`config.mk`:
```
export PLATFORM = ihp-sg13g2
export DESIGN_NAME = exp_pulse_gen
export DESIGN_NICKNAME = d
export VERILOG_FILES = /design/src/rtl/exp_pulse_gen.sv
export SDC_FILE = /design/constraint.sdc
export NUM_CORES = 1
export LEC_CHECK = 0
export ABC_AREA = 1
export BUFFER_PORTS_ARGS = -buffer_cell sg13g2_buf_2
export CORE_ASPECT_RATIO = 1.4
export CORE_MARGIN = 22
export CORE_UTILIZATION = 59
export CTS_CLUSTER_SIZE = 8
export DETAILED_ROUTE_END_ITERATION = 6
export PLACE_DENSITY_LB_ADDON = 0.1
export SYNTH_ARGS = -nofsm -noshare
export SYNTH_HDL_FRONTEND = slang
export SYNTH_SLANG_ARGS = --single-unit
export TNS_END_PERCENT = 1
```
`constraint.sdc`:
```
create_clock -name clk -period 3.2 [get_ports clk]
set_input_delay 0.16 -clock clk [delete_from_list [all_inputs] [get_ports clk]]
set_output_delay 0.16 -clock clk [all_outputs]
set_load 0.05 [all_outputs]
```
`src/rtl/exp_pulse_gen.sv`:
```
// rtl/exp_pulse_gen.sv - step-rise, exponential-decay pulse source with pile-up and trigger holdoff
module exp_pulse_gen #(
  parameter int DATA_W      = 16,
  parameter int FRAC_W      = 8,
  parameter int DECAY_SHIFT = 4,
  parameter int HOLDOFF     = 8
) (
  input  logic                     clk,
  input  logic                     reset,
  input  logic                     enable,
  input  logic signed [DATA_W-1:0] baseline,
  input  logic                     trig_valid,
  input  logic [DATA_W-2:0]        trig_amp,
  output logic                     trig_ready,
  output logic signed [DATA_W-1:0] pulse_data,
  output logic                     busy,
  output logic [15:0]              evt_cnt
);

  localparam int ACC_W  = DATA_W - 1 + FRAC_W;
  localparam int HOLD_W = (HOLDOFF > 0) ? $clog2(HOLDOFF + 1) : 1;

  typedef enum logic {IDLE, DECAY} state_t;

  state_t                     state_q, state_d;
  logic [ACC_W-1:0]           acc_q, acc_d;
  logic [HOLD_W-1:0]          hold_q, hold_d;
  logic [15:0]                evt_q, evt_d;
  logic signed [DATA_W-1:0]   pdata_q, pdata_d;

  logic                       accept;
  logic [ACC_W-1:0]           decay;
  logic [ACC_W-1:0]           add;
  logic [ACC_W:0]             sum;
  logic signed [DATA_W:0]     out_sum;

  assign trig_ready = enable && (hold_q == '0) && !reset;
  assign accept     = trig_valid && trig_ready;
  assign busy       = (state_q == DECAY);
  assign pulse_data = pdata_q;
  assign evt_cnt    = evt_q;

  always_comb begin
    decay   = acc_q >> DECAY_SHIFT;
    add     = accept ? {trig_amp, {FRAC_W{1'b0}}} : '0;
    sum     = {1'b0, acc_q - decay} + {1'b0, add};
    acc_d   = acc_q;
    state_d = state_q;

    // decay==0 is exactly acc < 2^DECAY_SHIFT: cut the tail unless a new pulse lands
    if ((decay == '0) && !accept) begin
      acc_d = '0;
    end else if (sum[ACC_W]) begin
      acc_d = '1;
    end else begin
      acc_d = sum[ACC_W-1:0];
    end

    case (state_q)
      IDLE:    if (accept && (acc_d != '0)) state_d = DECAY;
      DECAY:   if (acc_d == '0) state_d = IDLE;
      default: state_d = IDLE;
    endcase

    if (accept) begin
      hold_d = HOLD_W'(HOLDOFF);
    end else if (hold_q != '0) begin
      hold_d = hold_q - HOLD_W'(1);
    end else begin
      hold_d = '0;
    end

    evt_d = evt_q + 16'(accept);

    out_sum = $signed({2'b00, acc_q[ACC_W-1:FRAC_W]}) + $signed({baseline[DATA_W-1], baseline});
    if (out_sum[DATA_W] != out_sum[DATA_W-1]) begin
      pdata_d = out_sum[DATA_W] ? {1'b1, {(DATA_W-1){1'b0}}} : {1'b0, {(DATA_W-1){1'b1}}};
    end else begin
      pdata_d = out_sum[DATA_W-1:0];
    end
  end

  always_ff @(posedge clk) begin
    if (reset) begin
      state_q <= IDLE;
      acc_q   <= '0;
      hold_q  <= '0;
      evt_q   <= '0;
      pdata_q <= '0;
    end else begin
      state_q <= state_d;
      acc_q   <= acc_d;
      hold_q  <= hold_d;
      evt_q   <= evt_d;
      pdata_q <= pdata_d;
    end
  end

endmodule

```
`ihp-sg13g2_excerpts/config.mk`:
```
# Excerpt of ihp-sg13g2/config.mk
# A value set with ?= is a default, which the design's own settings replace.
export DONT_USE_CELLS += \
sg13g2_lgcp_1 \
sg13g2_sighold \
sg13g2_slgcp_1 \
sg13g2_dfrbp_2
export CORE_MARGIN ?= 17.5
export PLACE_DENSITY ?= 0.65
export MIN_ROUTING_LAYER    ?= Metal2
export MAX_ROUTING_LAYER    ?= Metal5
```
`ihp-sg13g2_excerpts/tech.lef`:
```
# Excerpt of ihp-sg13g2/lef/sg13g2_tech.lef
LAYER Metal1
  TYPE ROUTING ;
  DIRECTION HORIZONTAL ;
  PITCH 0.42 ;
  WIDTH 0.16 ;
END Metal1
LAYER Metal2
  TYPE ROUTING ;
  DIRECTION VERTICAL ;
  PITCH 0.48 ;
  WIDTH 0.20 ;
END Metal2
LAYER Metal3
  TYPE ROUTING ;
  DIRECTION HORIZONTAL ;
  PITCH 0.42 ;
  WIDTH 0.20 ;
END Metal3
LAYER Metal4
  TYPE ROUTING ;
  DIRECTION VERTICAL ;
  PITCH 0.48 ;
  WIDTH 0.20 ;
END Metal4
LAYER Metal5
  TYPE ROUTING ;
  DIRECTION HORIZONTAL ;
  PITCH 0.42 ;
  WIDTH 0.20 ;
END Metal5
# Excerpt of ihp-sg13g2/lef/sg13g2_stdcell.lef
SITE CoreSite
  CLASS CORE ;
  SIZE 0.48 BY 3.78 ;
END CoreSite
```
`ihp-sg13g2_excerpts/setRC.tcl`:
```
# Excerpt of ihp-sg13g2/setRC.tcl
# kohm/um and pF/um, for estimates until the routed wires are extracted.
set_layer_rc -layer Metal2 -resistance 2.53519E-03 -capacitance 1.69121E-04
set_layer_rc -layer Metal3 -resistance 1.54329E-03 -capacitance 1.82832E-04
set_layer_rc -layer Metal4 -resistance 6.31424E-04 -capacitance 1.66454E-04
set_layer_rc -layer Metal5 -resistance 6.84051E-04 -capacitance 8.57431E-05
set_wire_rc -signal -resistance 2.07259E-03 -capacitance 1.73072E-04
set_wire_rc -clock -resistance 2.48603E-03 -capacitance 1.44812E-04
```
`ihp-sg13g2_excerpts/cells.lib`:
```
/* Parts of the Liberty data used for synthesis and timing (excerpt, values as in the source).
   Cells: for some kinds of gate, the type with the most total area after synthesis of the first
   run. It also covers part of the worst setup path after synthesis of the first run. Some of that
   path's arcs have their delay table, with only the index points near the path's slews and loads.
   Everything else is left out. */
/* ihp-sg13g2/lib/sg13g2_stdcell_typ_1p20V_25C.lib */
library (sg13g2_stdcell_typ_1p20V_25C) {
  delay_model : table_lookup;
  capacitive_load_unit (1,pf);
  leakage_power_unit : "1pW";
  time_unit : "1ns";
  voltage_unit : "1V";
  nom_temperature : 25;
  nom_voltage : 1.2;
  operating_conditions (sg13g2_stdcell_typ_1p20V_25C) {
    process : 1;
    temperature : 25;
    voltage : 1.2;
  }
  lu_table_template (TIMING_DELAY_7x7ds1) {
    variable_1 : input_net_transition;
    variable_2 : total_output_net_capacitance;
  }
  cell (sg13g2_a21oi_1) {
    area : 9.072;
    cell_leakage_power : 114.477;
    pin (Y) {
      direction : "output";
      function : "!((A1*A2)+B1)";
      max_capacitance : 0.3;
    }
    pin (A1) {
      direction : "input";
      capacitance : 0.00301392;
    }
    pin (A2) {
      direction : "input";
      capacitance : 0.00304949;
    }
    pin (B1) {
      direction : "input";
      capacitance : 0.00287829;
    }
  }
  cell (sg13g2_dfrbpq_1) {
    area : 48.9888;
    cell_leakage_power : 510.516;
    pin (Q) {
      direction : "output";
      function : "IQ";
      max_capacitance : 0.3;
      timing () {
        related_pin : "CLK";
        timing_sense : non_unate;
        timing_type : rising_edge;
        cell_fall (TIMING_DELAY_7x7ds1) {
          index_1 ("0.0186, 0.0966");
          index_2 ("0.001, 0.0234");
          values ( \
            "0.154285, 0.209118", \
            "0.191894, 0.246853" \
          );
        }
      }
    }
    pin (CLK) {
      direction : "input";
      capacitance : 0.00276968;
    }
    pin (D) {
      direction : "input";
      capacitance : 0.00141962;
    }
    pin (RESET_B) {
      direction : "input";
      capacitance : 0.00508666;
    }
    ff (IQ,IQN) {
      clear : "RESET_B'";
      clocked_on : "CLK";
      next_state : "D";
    }
  }
  cell (sg13g2_inv_1) {
    area : 5.4432;
    cell_leakage_power : 63.0032;
    pin (Y) {
      direction : "output";
      function : "!(A)";
      max_capacitance : 0.3;
      timing () {
        related_pin : "A";
        timing_sense : negative_unate;
        timing_type : combinational;
        cell_rise (TIMING_DELAY_7x7ds1) {
          index_1 ("0.0186, 0.0966, 0.174");
          index_2 ("0.001, 0.0234");
          values ( \
            "0.0205647, 0.0848969", \
            "0.0398334, 0.127379", \
            "0.0494593, 0.16103" \
          );
        }
      }
    }
    pin (A) {
      direction : "input";
      capacitance : 0.00286745;
    }
  }
  cell (sg13g2_nand2_1) {
    area : 7.2576;
    cell_leakage_power : 81.2456;
    pin (Y) {
      direction : "output";
      function : "!(A*B)";
      max_capacitance : 0.3;
    }
    pin (A) {
      direction : "input";
      capacitance : 0.00288593;
    }
    pin (B) {
      direction : "input";
      capacitance : 0.00297812;
    }
  }
  cell (sg13g2_nand2b_1) {
    area : 9.072;
    pin (Y) {
      direction : "output";
      function : "!(!A_N*B)";
      max_capacitance : 0.3;
      timing () {
        related_pin : "B";
        timing_sense : negative_unate;
        timing_type : combinational;
        cell_fall (TIMING_DELAY_7x7ds1) {
          index_1 ("0.0186, 0.0966");
          index_2 ("0.001, 0.0234");
          values ( \
            "0.0378554, 0.132506", \
            "0.0611691, 0.167966" \
          );
        }
      }
    }
    pin (A_N) {
      direction : "input";
      capacitance : 0.00224218;
    }
    pin (B) {
      direction : "input";
      capacitance : 0.00302537;
    }
  }
  cell (sg13g2_nor3_1) {
    area : 9.072;
    pin (Y) {
      direction : "output";
      function : "!(A+B+C)";
      max_capacitance : 0.3;
      timing () {
        related_pin : "C";
        timing_sense : negative_unate;
        timing_type : combinational;
        cell_rise (TIMING_DELAY_7x7ds1) {
          index_1 ("0.0186, 0.0966");
          index_2 ("0.001, 0.0234");
          values ( \
            "0.05497, 0.255903", \
            "0.079928, 0.28532" \
          );
        }
      }
    }
    pin (A) {
      direction : "input";
      capacitance : 0.00301098;
    }
    pin (B) {
      direction : "input";
      capacitance : 0.00302226;
    }
    pin (C) {
      direction : "input";
      capacitance : 0.00289876;
    }
  }
  cell (sg13g2_or2_1) {
    area : 9.072;
    pin (X) {
      direction : "output";
      function : "(A+B)";
      max_capacitance : 0.3;
      timing () {
        related_pin : "B";
        timing_sense : positive_unate;
        timing_type : combinational;
        cell_fall (TIMING_DELAY_7x7ds1) {
          index_1 ("0.0186, 0.0966, 0.174");
          index_2 ("0.001, 0.0234");
          values ( \
            "0.0860163, 0.150795", \
            "0.117977, 0.183621", \
            "0.140645, 0.207804" \
          );
        }
      }
    }
    pin (A) {
      direction : "input";
      capacitance : 0.00246875;
    }
    pin (B) {
      direction : "input";
      capacitance : 0.00229712;
    }
  }
  cell (sg13g2_xnor2_1) {
    area : 14.5152;
    cell_leakage_power : 194.767;
    pin (Y) {
      direction : "output";
      function : "!(A^B)";
      max_capacitance : 0.3;
    }
    pin (A) {
      direction : "input";
      capacitance : 0.00562179;
    }
    pin (B) {
      direction : "input";
      capacitance : 0.00508831;
    }
  }
}
```
Use of the excerpt's cells after synthesis of the first run
{"lib_cell": "dfrbpq_1", "count": 60, "total_area_um2": 2939.3}
{"lib_cell": "nand2_1", "count": 150, "total_area_um2": 1088.6}
{"lib_cell": "xnor2_1", "count": 36, "total_area_um2": 522.5}
{"lib_cell": "a21oi_1", "count": 54, "total_area_um2": 489.9}
{"lib_cell": "inv_1", "count": 68, "total_area_um2": 370.1}
{"lib_cell": "nand2b_1", "count": 31, "total_area_um2": 281.2}
{"lib_cell": "nor3_1", "count": 19, "total_area_um2": 172.4}
{"lib_cell": "or2_1", "count": 1, "total_area_um2": 9.1}
{"lib_cell": "types not in the excerpt (21)", "count": 196, "total_area_um2": 1850.3}
{"lib_cell": "all cells", "count": 615, "total_area_um2": 7723.5}

Slew, load and delay along the worst setup path after synthesis of the first run
Ideal clock, no wire load.
{"block": "synth_launch", "kind": "flip-flop to flip-flop", "launch_clock_arrival_ns": 0.0000}
{"lib_cell": "dfrbpq_1", "pins": "CLK -> Q", "edge_in_out": "rise -> fall", "in_slew_ns": 0.0000, "load_cap_pF": 0.0082, "cell_delay_ns": 0.1629}
{"lib_cell": "or2_1", "pins": "B -> X", "edge_in_out": "fall -> fall", "in_slew_ns": 0.0351, "load_cap_pF": 0.0087, "cell_delay_ns": 0.1152}
{"lib_cell": "nor2_1", "pins": "B -> Y", "edge_in_out": "fall -> rise", "in_slew_ns": 0.0447, "load_cap_pF": 0.0061, "cell_delay_ns": 0.0740}
{"lib_cell": "nand2b_1", "pins": "B -> Y", "edge_in_out": "rise -> fall", "in_slew_ns": 0.0725, "load_cap_pF": 0.0082, "cell_delay_ns": 0.0873}
{"lib_cell": "nor3_2", "pins": "C -> Y", "edge_in_out": "fall -> rise", "in_slew_ns": 0.0658, "load_cap_pF": 0.0557, "cell_delay_ns": 0.3105}
{"lib_cell": "nand2_2", "pins": "A -> Y", "edge_in_out": "rise -> fall", "in_slew_ns": 0.3756, "load_cap_pF": 0.0199, "cell_delay_ns": 0.1603}
{"lib_cell": "inv_1", "pins": "A -> Y", "edge_in_out": "fall -> rise", "in_slew_ns": 0.1261, "load_cap_pF": 0.0140, "cell_delay_ns": 0.0996}
{"lib_cell": "nand2_1", "pins": "A -> Y", "edge_in_out": "rise -> fall", "in_slew_ns": 0.0821, "load_cap_pF": 0.0028, "cell_delay_ns": 0.0576}
{"lib_cell": "inv_1", "pins": "A -> Y", "edge_in_out": "fall -> rise", "in_slew_ns": 0.0549, "load_cap_pF": 0.0089, "cell_delay_ns": 0.0560}
{"lib_cell": "nand2_1", "pins": "A -> Y", "edge_in_out": "rise -> fall", "in_slew_ns": 0.0503, "load_cap_pF": 0.0028, "cell_delay_ns": 0.0476}
{"lib_cell": "inv_1", "pins": "A -> Y", "edge_in_out": "fall -> rise", "in_slew_ns": 0.0549, "load_cap_pF": 0.0089, "cell_delay_ns": 0.0560}
{"lib_cell": "nand2_1", "pins": "A -> Y", "edge_in_out": "rise -> fall", "in_slew_ns": 0.0503, "load_cap_pF": 0.0028, "cell_delay_ns": 0.0476}
{"lib_cell": "[... 15 more ...]"}
{"lib_cell": "nand2_1", "pins": "A -> Y", "edge_in_out": "rise -> fall", "in_slew_ns": 0.0503, "load_cap_pF": 0.0028, "cell_delay_ns": 0.0476}
{"lib_cell": "inv_1", "pins": "A -> Y", "edge_in_out": "fall -> rise", "in_slew_ns": 0.0549, "load_cap_pF": 0.0089, "cell_delay_ns": 0.0560}
{"lib_cell": "nand2_1", "pins": "A -> Y", "edge_in_out": "rise -> fall", "in_slew_ns": 0.0503, "load_cap_pF": 0.0028, "cell_delay_ns": 0.0476}
{"lib_cell": "inv_1", "pins": "A -> Y", "edge_in_out": "fall -> rise", "in_slew_ns": 0.0549, "load_cap_pF": 0.0089, "cell_delay_ns": 0.0560}
{"lib_cell": "nand2_1", "pins": "A -> Y", "edge_in_out": "rise -> fall", "in_slew_ns": 0.0503, "load_cap_pF": 0.0028, "cell_delay_ns": 0.0476}
{"lib_cell": "inv_1", "pins": "A -> Y", "edge_in_out": "fall -> rise", "in_slew_ns": 0.0549, "load_cap_pF": 0.0089, "cell_delay_ns": 0.0560}
{"lib_cell": "nand2_1", "pins": "A -> Y", "edge_in_out": "rise -> fall", "in_slew_ns": 0.0503, "load_cap_pF": 0.0028, "cell_delay_ns": 0.0476}
{"lib_cell": "inv_1", "pins": "A -> Y", "edge_in_out": "fall -> rise", "in_slew_ns": 0.0549, "load_cap_pF": 0.0089, "cell_delay_ns": 0.0560}
{"lib_cell": "nand2_1", "pins": "A -> Y", "edge_in_out": "rise -> fall", "in_slew_ns": 0.0503, "load_cap_pF": 0.0057, "cell_delay_ns": 0.0606}
{"lib_cell": "inv_1", "pins": "A -> Y", "edge_in_out": "fall -> rise", "in_slew_ns": 0.0701, "load_cap_pF": 0.0060, "cell_delay_ns": 0.0510}
{"lib_cell": "nor2_1", "pins": "B -> Y", "edge_in_out": "rise -> fall", "in_slew_ns": 0.0422, "load_cap_pF": 0.0028, "cell_delay_ns": 0.0332}
{"lib_cell": "nor3_1", "pins": "C -> Y", "edge_in_out": "fall -> rise", "in_slew_ns": 0.0560, "load_cap_pF": 0.0014, "cell_delay_ns": 0.0706}
{"block": "synth_path_end", "arrival_ns": 2.6865, "t_required_ns": 3.0700, "setup_slack_ns": 0.3835}

==> results of run 1 <==
## worst max-delay path by stage
stage               startpoint          end  slack (ns)  depth (start not counted)
detailed placement    acc_q[4]     acc_q[4]       0.002                         32
global placement      acc_q[4]         busy        0.14                         34
finish                acc_q[5]         busy       -0.38                         42
global route          acc_q[5]         busy       -0.61                         42
floorplan            hold_q[0]  evt_cnt[15]        0.38                         38
CTS                   acc_q[4]     acc_q[4]       0.005                         32
## where the power goes
part | switching (uW) | internal, uW
Sequential | 137 | 1320
Clock | 223 | 380
Combinational | 1520 | 1060
## tightest hold or removal path: cells and delay by family
kind | cells | cell delay [ns]
xor+xnor | 1 | 0.07
buf+inv | 1 | 0.06
compound gates | 1 | 0.06
## registers in the layout, summed over array words and instances, names as in the netlist
signal,count
acc_q,23
hold_q,4
evt_cnt,16
pulse_data,16
busy,1
## metal layers
| layer | track usage, % | vias up |
|---|---|---|
| Metal1 | - | 2396 |
| Metal2 | 25.0 | 2047 |
| Metal3 | 11.6 | 262 |
| Metal4 | 0.0568 | 8 |
| Metal5 | 0 | - |
## cells in the final DEF (no fill, tap or decap), drive strengths merged
cell type / instances
inv: 74
xor2: 15
tiehi: 60
dlygate4sd3: 2
nor3: 20
nor2: 51
nor4: 1
nand2b: 31
and2: 6
buf: 191
o21ai: 6
or2: 1
xnor2: 36
a21oi: 58
dfrbpq: 60
nor2b: 19
nand3b: 2
nand2: 162
a22oi: 11
nand4: 6
nand3: 35
a21o: 1
## cells by family (layout without fill, tap and decap cells)
family,after synthesis,count (layout),synth area share [%]
flops,60,60,38.1
other cells,1,60,0.0940
xor+xnor,51,51,9.58
buf+inv,93,267,7.47
compound gates,76,76,9.51
simple gates,334,334,35.3
## area by class of cell
type                            count  share of cell area, %
Multi-Input combinational cell    461                   43.2
Tie cell                           60                   4.40
Clock inverter                      4                  0.220
Sequential cell                    60                   29.8
Clock buffer                       17                   3.96
Timing Repair Buffer              176                   14.6
Inverter                           70                   3.91
## metrics by stage
step / worst slack [ns] / cells / hold WS, ns / area [um^2]
after floorplan: 0.383 / 674 / 0.243 / 8150
after global placement: 0.137 / 736 / 0.254 / 8720
after detailed placement: 0.00216 / 736 / 0.262 / 8720
after CTS: 0.00474 / 759 / 0.0467 / 9160
after global routing: -0.610 / 848 / 0.0553 / 9890
final: -0.378 / 848 / 0.0612 / 9890
## timing repair
action / CTS / global route
endpoints found under the hold margin: 2 / 0
resized for setup: 0 / 23
gates cloned: 0 / 0
setup buffers: 0 / 89
pin swaps: 2 / 15
hold buffers: 2 / 0
setup endpoints to repair: 4 / 40
==> results.json, run 1 <==
{
  "status": "finished, violations left",
  "violations": "max-fanout violations, negative setup slack",
  "start_kind": "flop",
  "die_w_um": 141,
  "seq_area_frac_synth_pct": 38.1,
  "finalSetupTns_ns": -4.12,
  "seq_area_mm2": 0.00294,
  "fp-row-count": 35,
  "max-cap-violations": 0,
  "dpl.hpwl_mm": 12.5,
  "core_mm2": 0.0128,
  "fin_ws_ns": -0.378,
  "top_layer_used": "Metal5",
  "yosys_register_bits": 60,
  "p_leak_uw": 0.233,
  "p_per_area_mw_per_mm2": 469,
  "worstPathArrival_ns": 3.79,
  "synth.distinct_cells": 29,
  "synth.most_common_cell": "nand2_1",
  "cts_root_buf": "buf_4",
  "period_needed_ns": 3.58,
  "antenna_found_initial": 0,
  "cts_sinks": 60,
  "postRouteWirelength_mm": 18.5,
  "hold_violations": 0,
  "grt_start_max_net_pins": 17,
  "nNetsFinal": 881,
  "grt_pass1_vias": 4038,
  "vias": 4713,
  "syn_avg_cell_area_um2": 12.6,
  "remaining_drc_errors": 0,
  "r2r_slack_ns": -0.38,
  "wl_metal3_mm": 6.41,
  "detail_route.wl_per_cell_um": 21.8,
  "critPathMaxStageDelay_ns": 0.19,
  "slew_headroom_pct": 83.2,
  "min_to": "pulse_data[0]",
  "ant_nets": 0,
  "syn_area_mm2": 0.00772,
  "slew_viol_final": 0,
  "area_growth_pct": 28.0,
  "whs_path_depth": 3,
  "synthTopCellsByCount": "nand2_1 (150), inv_1 (68), dfrbpq_1 (60)",
  "synthTopCellsByArea": "dfrbpq_1 (38%), nand2_1 (14%), xnor2_1 (6.8%), a21oi_1 (6.3%), inv_1 (4.8%)",
  "final_core_util_pct": 77.5,
  "die_h_um": 179,
  "clk_latency_ns": 0.33,
  "min_period_over_period_pct": 112,
  "crit_family": "buffers and inverters",
  "cp_slowest_cell": "dfrbpq_1",
  "clock.fmax_mhz": 280,
  "setup-violations-final": 23,
  "rsz0062_at_grt": "yes",
  "hold_start": "baseline[0]",
  "die_area_mm2": 0.0252,
  "crit_fanout": 4,
  "dr_wl_metal4_mm": 1.87,
  "synth_top_area_share_pct": 38.1,
  "cts_max_path_buffers": 2,
  "synth-warning-count": 1,
  "metal2Wirelength_mm": 10.2,
  "via_per_inst": 5.56,
  "ir_drop_v": 0.00590,
  "critPathRequiredTime_ns": 3.41,
  "taps": 0,
  "ys.flop_type": "dfrbpq_1",
  "grt_overflow": 0,
  "clkTransAtPathRegs_ns": 0.03,
  "drt_iter0_drc": 270,
  "drive_gt1_share_pct": 15.4,
  "portBuffers": 68,
  "r2r_cells": 42,
  "drv_fanout": 1,
  "syn_inst": 615,
  "h-tree-depth": 4,
  "synth_area_leader_cell": "dfrbpq_1",
  "multi_input_area_mm2": 0.00427,
  "numCtsBuffers": 17,
  "fill_cells": 618,
  "track_usage_pct": 8.72,
  "worst_path_most_repeated_cell": "buf_1",
  "setup.worst_path.end_class": "flop",
  "hp-class": "primary input to flop",
  "insertedDiodeCount": 0,
  "critPathBufInv": 32,
  "start_util_pct": 60.5,
  "grt_pass1_wl_mm": 24.8,
  "timing.rr.end": "busy",
  "crit_type": "flop to flop",
  "worst-slew-pin-transition_ns": 0.421,
  "io_pins": 69,
  "cts_tree": "done",
  "drt_pre_antenna_iters": 5,
  "gp_congestion": 0.497,
  "finalPower_uw": 4640,
  "reg2reg_from": "acc_q[5]",
  "fin_skew_ns": 0.00496
}
(Power assumes the default switching activity.)
==> inputs of run 2 (changes only) <==
==> constraint.sdc (replaced) <==
create_clock -name clk -period 3.45 [get_ports clk]
set_input_delay 0.1725 -clock clk [delete_from_list [all_inputs] [get_ports clk]]
set_output_delay 0.1725 -clock clk [all_outputs]
set_load 0.05 [all_outputs]
==> run 2 against run 1 <==
  * The flow finishes with violations (max-fanout violations)
  * Sequential power decreased by 8%
  * First-iteration DRC count down 29%
  * Maximum frequency is 14% higher
  * Cell count fell by 9.4%
  * Final area shrank 6.7%
==> results.json, run 2 (synthesized netlist as in run 1, its figures left out) <==
{
  "status": "finished, violations left",
  "violations": "max-fanout violations",
  "crit_family": "simple AND/OR/NAND/NOR gates",
  "slew_headroom_pct": 85.6,
  "p_per_area_mw_per_mm2": 413,
  "grt_pass1_wl_mm": 23.8,
  "io_pins": 69,
  "intPower_uw": 2340,
  "remaining_drc_errors": 0,
  "max-cap-violations": 0,
  "core_mm2": 0.0128,
  "hold_start": "reset",
  "seqPwrFrac_pct": 35.5,
  "cts_root_buf": "buf_4",
  "r2r_cells": 34,
  "hold_violations": 0,
  "drv_fanout": 1,
  "whs_path_depth": 2,
  "worst-slew-pin-transition_ns": 0.360,
  "grt_start_max_net_pins": 17,
  "cts_max_path_buffers": 2,
  "ant_nets": 0,
  "grt_pass1_vias": 3902,
  "drt_pre_antenna_iters": 4,
  "track_usage_pct": 8.39,
  "dp.cells": 733,
  "period_needed_ns": 3.13,
  "reg2reg_from": "acc_q[4]",
  "power_switching_uw": 1470,
  "detail_route.wl_per_cell_um": 19.4,
  "die_h_um": 179,
  "pwr-share-clk_pct": 14.7,
  "gp_congestion": 0.504,
  "drt_iter0_drc": 191,
  "start_kind": "flop",
  "crit_type": "flop to flop",
  "timing.rr.end": "busy",
  "cts_sinks": 60,
  "r2r_slack_ns": 0.32,
  "critPathBufInv": 2,
  "comb_power_share_pct": 49.8,
  "fin_cells": 768,
  "min_period_over_period_pct": 90.6,
  "slew_viol_final": 0,
  "clk_latency_ns": 0.33,
  "fin_skew_ns": 0.00545,
  "taps": 0,
  "cts_tree": "done",
  "ir_drop_v": 0.0122,
  "worst_path_most_repeated_cell": "nand2_1",
  "numCtsBuffers": 17,
  "h-tree-depth": 4,
  "die_area_mm2": 0.0252,
  "postRouteWirelength_mm": 14.9,
  "p_sw_share_pct": 38.7,
  "antenna_found_initial": 0,
  "clkTransAtPathRegs_ns": 0.03,
  "die_w_um": 141,
  "nNetsFinal": 801,
  "area_growth_pct": 19.5,
  "cp_slowest_cell": "dfrbpq_2",
  "start_util_pct": 60.5,
  "insertedDiodeCount": 0,
  "grt_overflow": 0,
  "critPathMaxStageDelay_ns": 0.20,
  "via_per_inst": 5.26,
  "layout_commonest_cell": "nand2_1",
  "dpl.hpwl_mm": 11.9,
  "vias": 4039,
  "setup.worst_path.end_class": "flop",
  "rsz0062_at_grt": "yes",
  "setup-violations-final": 0,
  "portBuffers": 68,
  "worstPathArrival_ns": 3.33,
  "pre_cts_ws_ns": 0.189,
  "hp-class": "primary input to flop",
  "crit_fanout": 4,
  "top_register": "acc_q",
  "drive_gt1_share_pct": 15.0,
  "min_to": "evt_cnt[11]",
  "largest_reg_flops": 23,
  "critPathRequiredTime_ns": 3.66,
  "finalSetupTns_ns": 0,
  "p_leak_uw": 0.265,
  "fp-row-count": 35,
  "fin_ws_ns": 0.324,
  "layout_common_cells": "nand2_1 (148), inv_1 (72), buf_2 (70)",
  "clock.fmax_mhz": 320
}
-- run 2: metrics by stage --
stage / hold WS (ns) / instance area (um^2) / util (%) / total power, uW
finish: 0.0439 / 9230 / 72.3 / 3810
detailed placement: 0.257 / 8680 / 68.0 / 3190
floorplan: 0.243 / 8150 / - / 2830
CTS: 0.0312 / 9110 / 71.4 / 3770
global route: 0.0291 / 9230 / 72.3 / 4090
global placement: 0.254 / 8680 / 68.0 / 3160
-- run 2: layout make-up --
class / instances / area, um^2
clock buffers: 17 / 392
clock inverters: 4 / 21.8
fillers: 655 / 3540
inverters: 70 / 385
multi-input cells: 461 / 4220
flip-flops and latches: 60 / 2940
tie cells: 60 / 435
repair buffers: 96 / 833
-- run 2: metal layers --
layer	wire length [um]	track usage [%]	share of wire (%)	vias to the layer above
Metal3	5680	11.4	38	122
Metal2	8380	23.3	56	1685
Metal5	0	0	0	-
Metal1	-	-	-	2232
Metal4	815	0.549	5.5	0
-- run 2: worst max-delay path by stage --
stage | startpoint | end | slack, ns | cells after the start
floorplan | hold_q[0] | evt_cnt[15] | 0.63 | 38
global placement | acc_q[4] | acc_q[7] | 0.33 | 33
detailed placement | acc_q[4] | acc_q[4] | 0.19 | 33
CTS | acc_q[4] | acc_q[4] | 0.16 | 33
global route | acc_q[4] | busy | -0.006 | 34
finish | acc_q[4] | busy | 0.32 | 34
-- run 2: power by group through the flow --
stage               logic, uW  registers [uW]  clock network [uW]
CTS                      1850            1350                 575
floorplan                1440            1400                   0
global route             2110            1370                 603
finish                   1900            1350                 560
global placement         1800            1360                   0
detailed placement       1830            1360                   0
-- run 2: what timing repair did --
action | in CTS | in global routing
setup buffers | 0 | 13
endpoints found under the setup margin | 0 | 22
hold buffers | 1 | 0
endpoints found under the hold margin | 1 | 0
gates resized for setup | 0 | 8
==> inputs of run 3 (changes only) <==
--- a/config.mk
+++ b/config.mk
@@ -7,9 +7,11 @@
 export LEC_CHECK = 0
 export ABC_AREA = 1
 export BUFFER_PORTS_ARGS = -buffer_cell sg13g2_buf_2
+export CELL_PAD_IN_SITES_DETAIL_PLACEMENT = 1
+export CELL_PAD_IN_SITES_GLOBAL_PLACEMENT = 1
 export CORE_ASPECT_RATIO = 1.4
 export CORE_MARGIN = 22
-export CORE_UTILIZATION = 59
+export CORE_UTILIZATION = 44
 export CTS_CLUSTER_SIZE = 8
 export DETAILED_ROUTE_END_ITERATION = 6
 export PLACE_DENSITY_LB_ADDON = 0.1
==> run 3 against run 2 <==
  * The flow still finishes with violations (max-fanout violations)
  * Critical path type unchanged
  * Largest power group unchanged
  * Highest routed layer unchanged
  * Power rose by 12%
  * Core utilization fell by 17 points
  * Critical endpoint unchanged
  * Clock skew rose by 0.022 ns
  * Cell count rose by 0.91%
  * Non-clock buffer count rose by 7
  * Clock power rose by 71%
==> results.json, run 3 (synthesized netlist as in run 1, its figures left out) <==
{
  "status": "finished, violations left",
  "violations": "max-fanout violations",
  "worstPathArrival_ns": 3.39,
  "track_usage_pct": 7.47,
  "crit_fanout": 7,
  "period_needed_ns": 3.21,
  "grt_pass1_vias": 4234,
  "grt_pass1_wl_mm": 26.4,
  "die_h_um": 201,
  "worst-slew-pin-transition_ns": 0.263,
  "taps": 0,
  "ir_drop_v": 0.00530,
  "postRouteWirelength_mm": 16.9,
  "layout_common_cells": "nand2_1 (148), inv_1 (71), buf_2 (69)",
  "cts_max_path_buffers": 2,
  "cts_tree": "done",
  "critPathMaxStageDelay_ns": 0.20,
  "slew_headroom_pct": 89.5,
  "p_leak_uw": 0.452,
  "io_pins": 69,
  "die_w_um": 156,
  "clk_latency_ns": 0.30,
  "h-tree-depth": 4,
  "critPathRequiredTime_ns": 3.63,
  "min_period_over_period_pct": 93.0,
  "grt_start_max_net_pins": 17,
  "fin_skew_ns": 0.0279,
  "portBuffers": 68,
  "finalSetupTns_ns": 0,
  "nNetsFinal": 808,
  "dpl.hpwl_mm": 13.6,
  "start_util_pct": 44.6,
  "antenna_found_initial": 0,
  "clkTransAtPathRegs_ns": 0.03,
  "vias": 4130,
  "grt_overflow": 0,
  "fin_ws_ns": 0.242,
  "clock.fmax_mhz": 312,
  "cts_sinks": 60,
  "area_growth_pct": 24.8,
  "hp-class": "primary input to flop",
  "fp-row-count": 41,
  "drt_iter0_drc": 133,
  "numCtsBuffers": 17,
  "finalPower_uw": 4270,
  "remaining_drc_errors": 0,
  "start_kind": "flop",
  "rsz0062_at_grt": "yes",
  "cp_slowest_cell": "dfrbpq_2",
  "setup-violations-final": 0,
  "via_per_inst": 5.33,
  "gp_congestion": 0.508,
  "die_area_mm2": 0.0313,
  "slew_viol_final": 0,
  "postCtsHoldBufs": 0,
  "largest_reg_flops": 23,
  "drt_pre_antenna_iters": 4,
  "cts_root_buf": "buf_8",
  "core_mm2": 0.0173,
  "max-cap-violations": 0,
  "top_register": "acc_q",
  "setup.worst_path.end_class": "flop",
  "hold_violations": 0,
  "pre_cts_ws_ns": 0.238,
  "p_per_area_mw_per_mm2": 443,
  "worst_path_most_repeated_cell": "nand2_2",
  "layout_commonest_cell": "nand2_1",
  "detail_route.wl_per_cell_um": 21.7,
  "drv_fanout": 1,
  "hold_slack_ns": 0.0607,
  "crit_type": "flop to flop",
  "insertedDiodeCount": 0,
  "final_core_util_pct": 55.6,
  "ant_nets": 0,
  "drive_gt1_share_pct": 15.0
}
## run 3: changes by cell type in the layout (fill, tap and decap cells not counted)
| cell | delta |
|---|---|
| buf_1 | +7 |
| buf_16 | +16 |
| buf_2 | -1 |
| buf_4 | +1 |
| buf_8 | -15 |
| dfrbpq_1 | +1 |
| dfrbpq_2 | -1 |
| dlygate4sd3_1 | -1 |
| inv_1 | -1 |
| inv_2 | +1 |
## run 3: stage by stage
| step | std cells | cell area (um^2) |
|---|---|---|
| 2_1_floorplan | 674 | 8150 |
| 3_3_place_gp | 733 | 8680 |
| 3_5_place_dp | 733 | 8680 |
| 4_1_cts | 754 | 9450 |
| 5_1_grt | 775 | 9640 |
| 6_report | 775 | 9640 |
## run 3: routing by layer
layer	up-vias	wire length, um	GRT usage [%]
Metal1	2243	-	-
Metal2	1828	10100	20.9
Metal3	59	6390	10.2
Metal4	0	333	0.179
Metal5	-	0	0
## run 3: repair_timing
action,4_1_cts,5_1_grt
setup buffers,0,21
resized for setup,0,10
setup endpoints to repair,0,31
## run 3: worst paths after layout
| kind | start | endpoint | slack [ns] | cells after the start |
|---|---|---|---|---|
| setup / recovery | acc_q[4] | busy | 0.24 | 33 |
| hold / removal | baseline[15] | pulse_data[15] | 0.06 | 3 |
| setup reg to reg | acc_q[4] | busy | 0.24 | 33 |
| hold reg to reg | hold_q[0] | hold_q[0] | 0.27 | 1 |
## run 3: report_power, final
group	total (uW)	internal, uW	switching (uW)
clock network	957	696	261
logic	1950	771	1180
registers	1360	1230	136
total	4270	2690	1580
## run 3: cell type report
class | instances | area (um^2)
clock buffer | 17 | 749
fill | 1301 | 7690
clock inverter | 4 | 21.8
inverter | 70 | 386
sequential | 60 | 2940
multi-input combinational | 461 | 4220
tie | 60 | 435
timing repair buffer | 103 | 887
## run 3: critical path, delay by kind of cell, from the launching register on
| family | cells | cell delay, ns |
|---|---|---|
| AND/OR/NAND/NOR | 27 | 2.37 |
| AO/OA/AOI/OAI | 3 | 0.26 |
| flip-flops | 1 | 0.20 |
| buffers and inverters | 2 | 0.15 |
| XOR/XNOR | 1 | 0.11 |
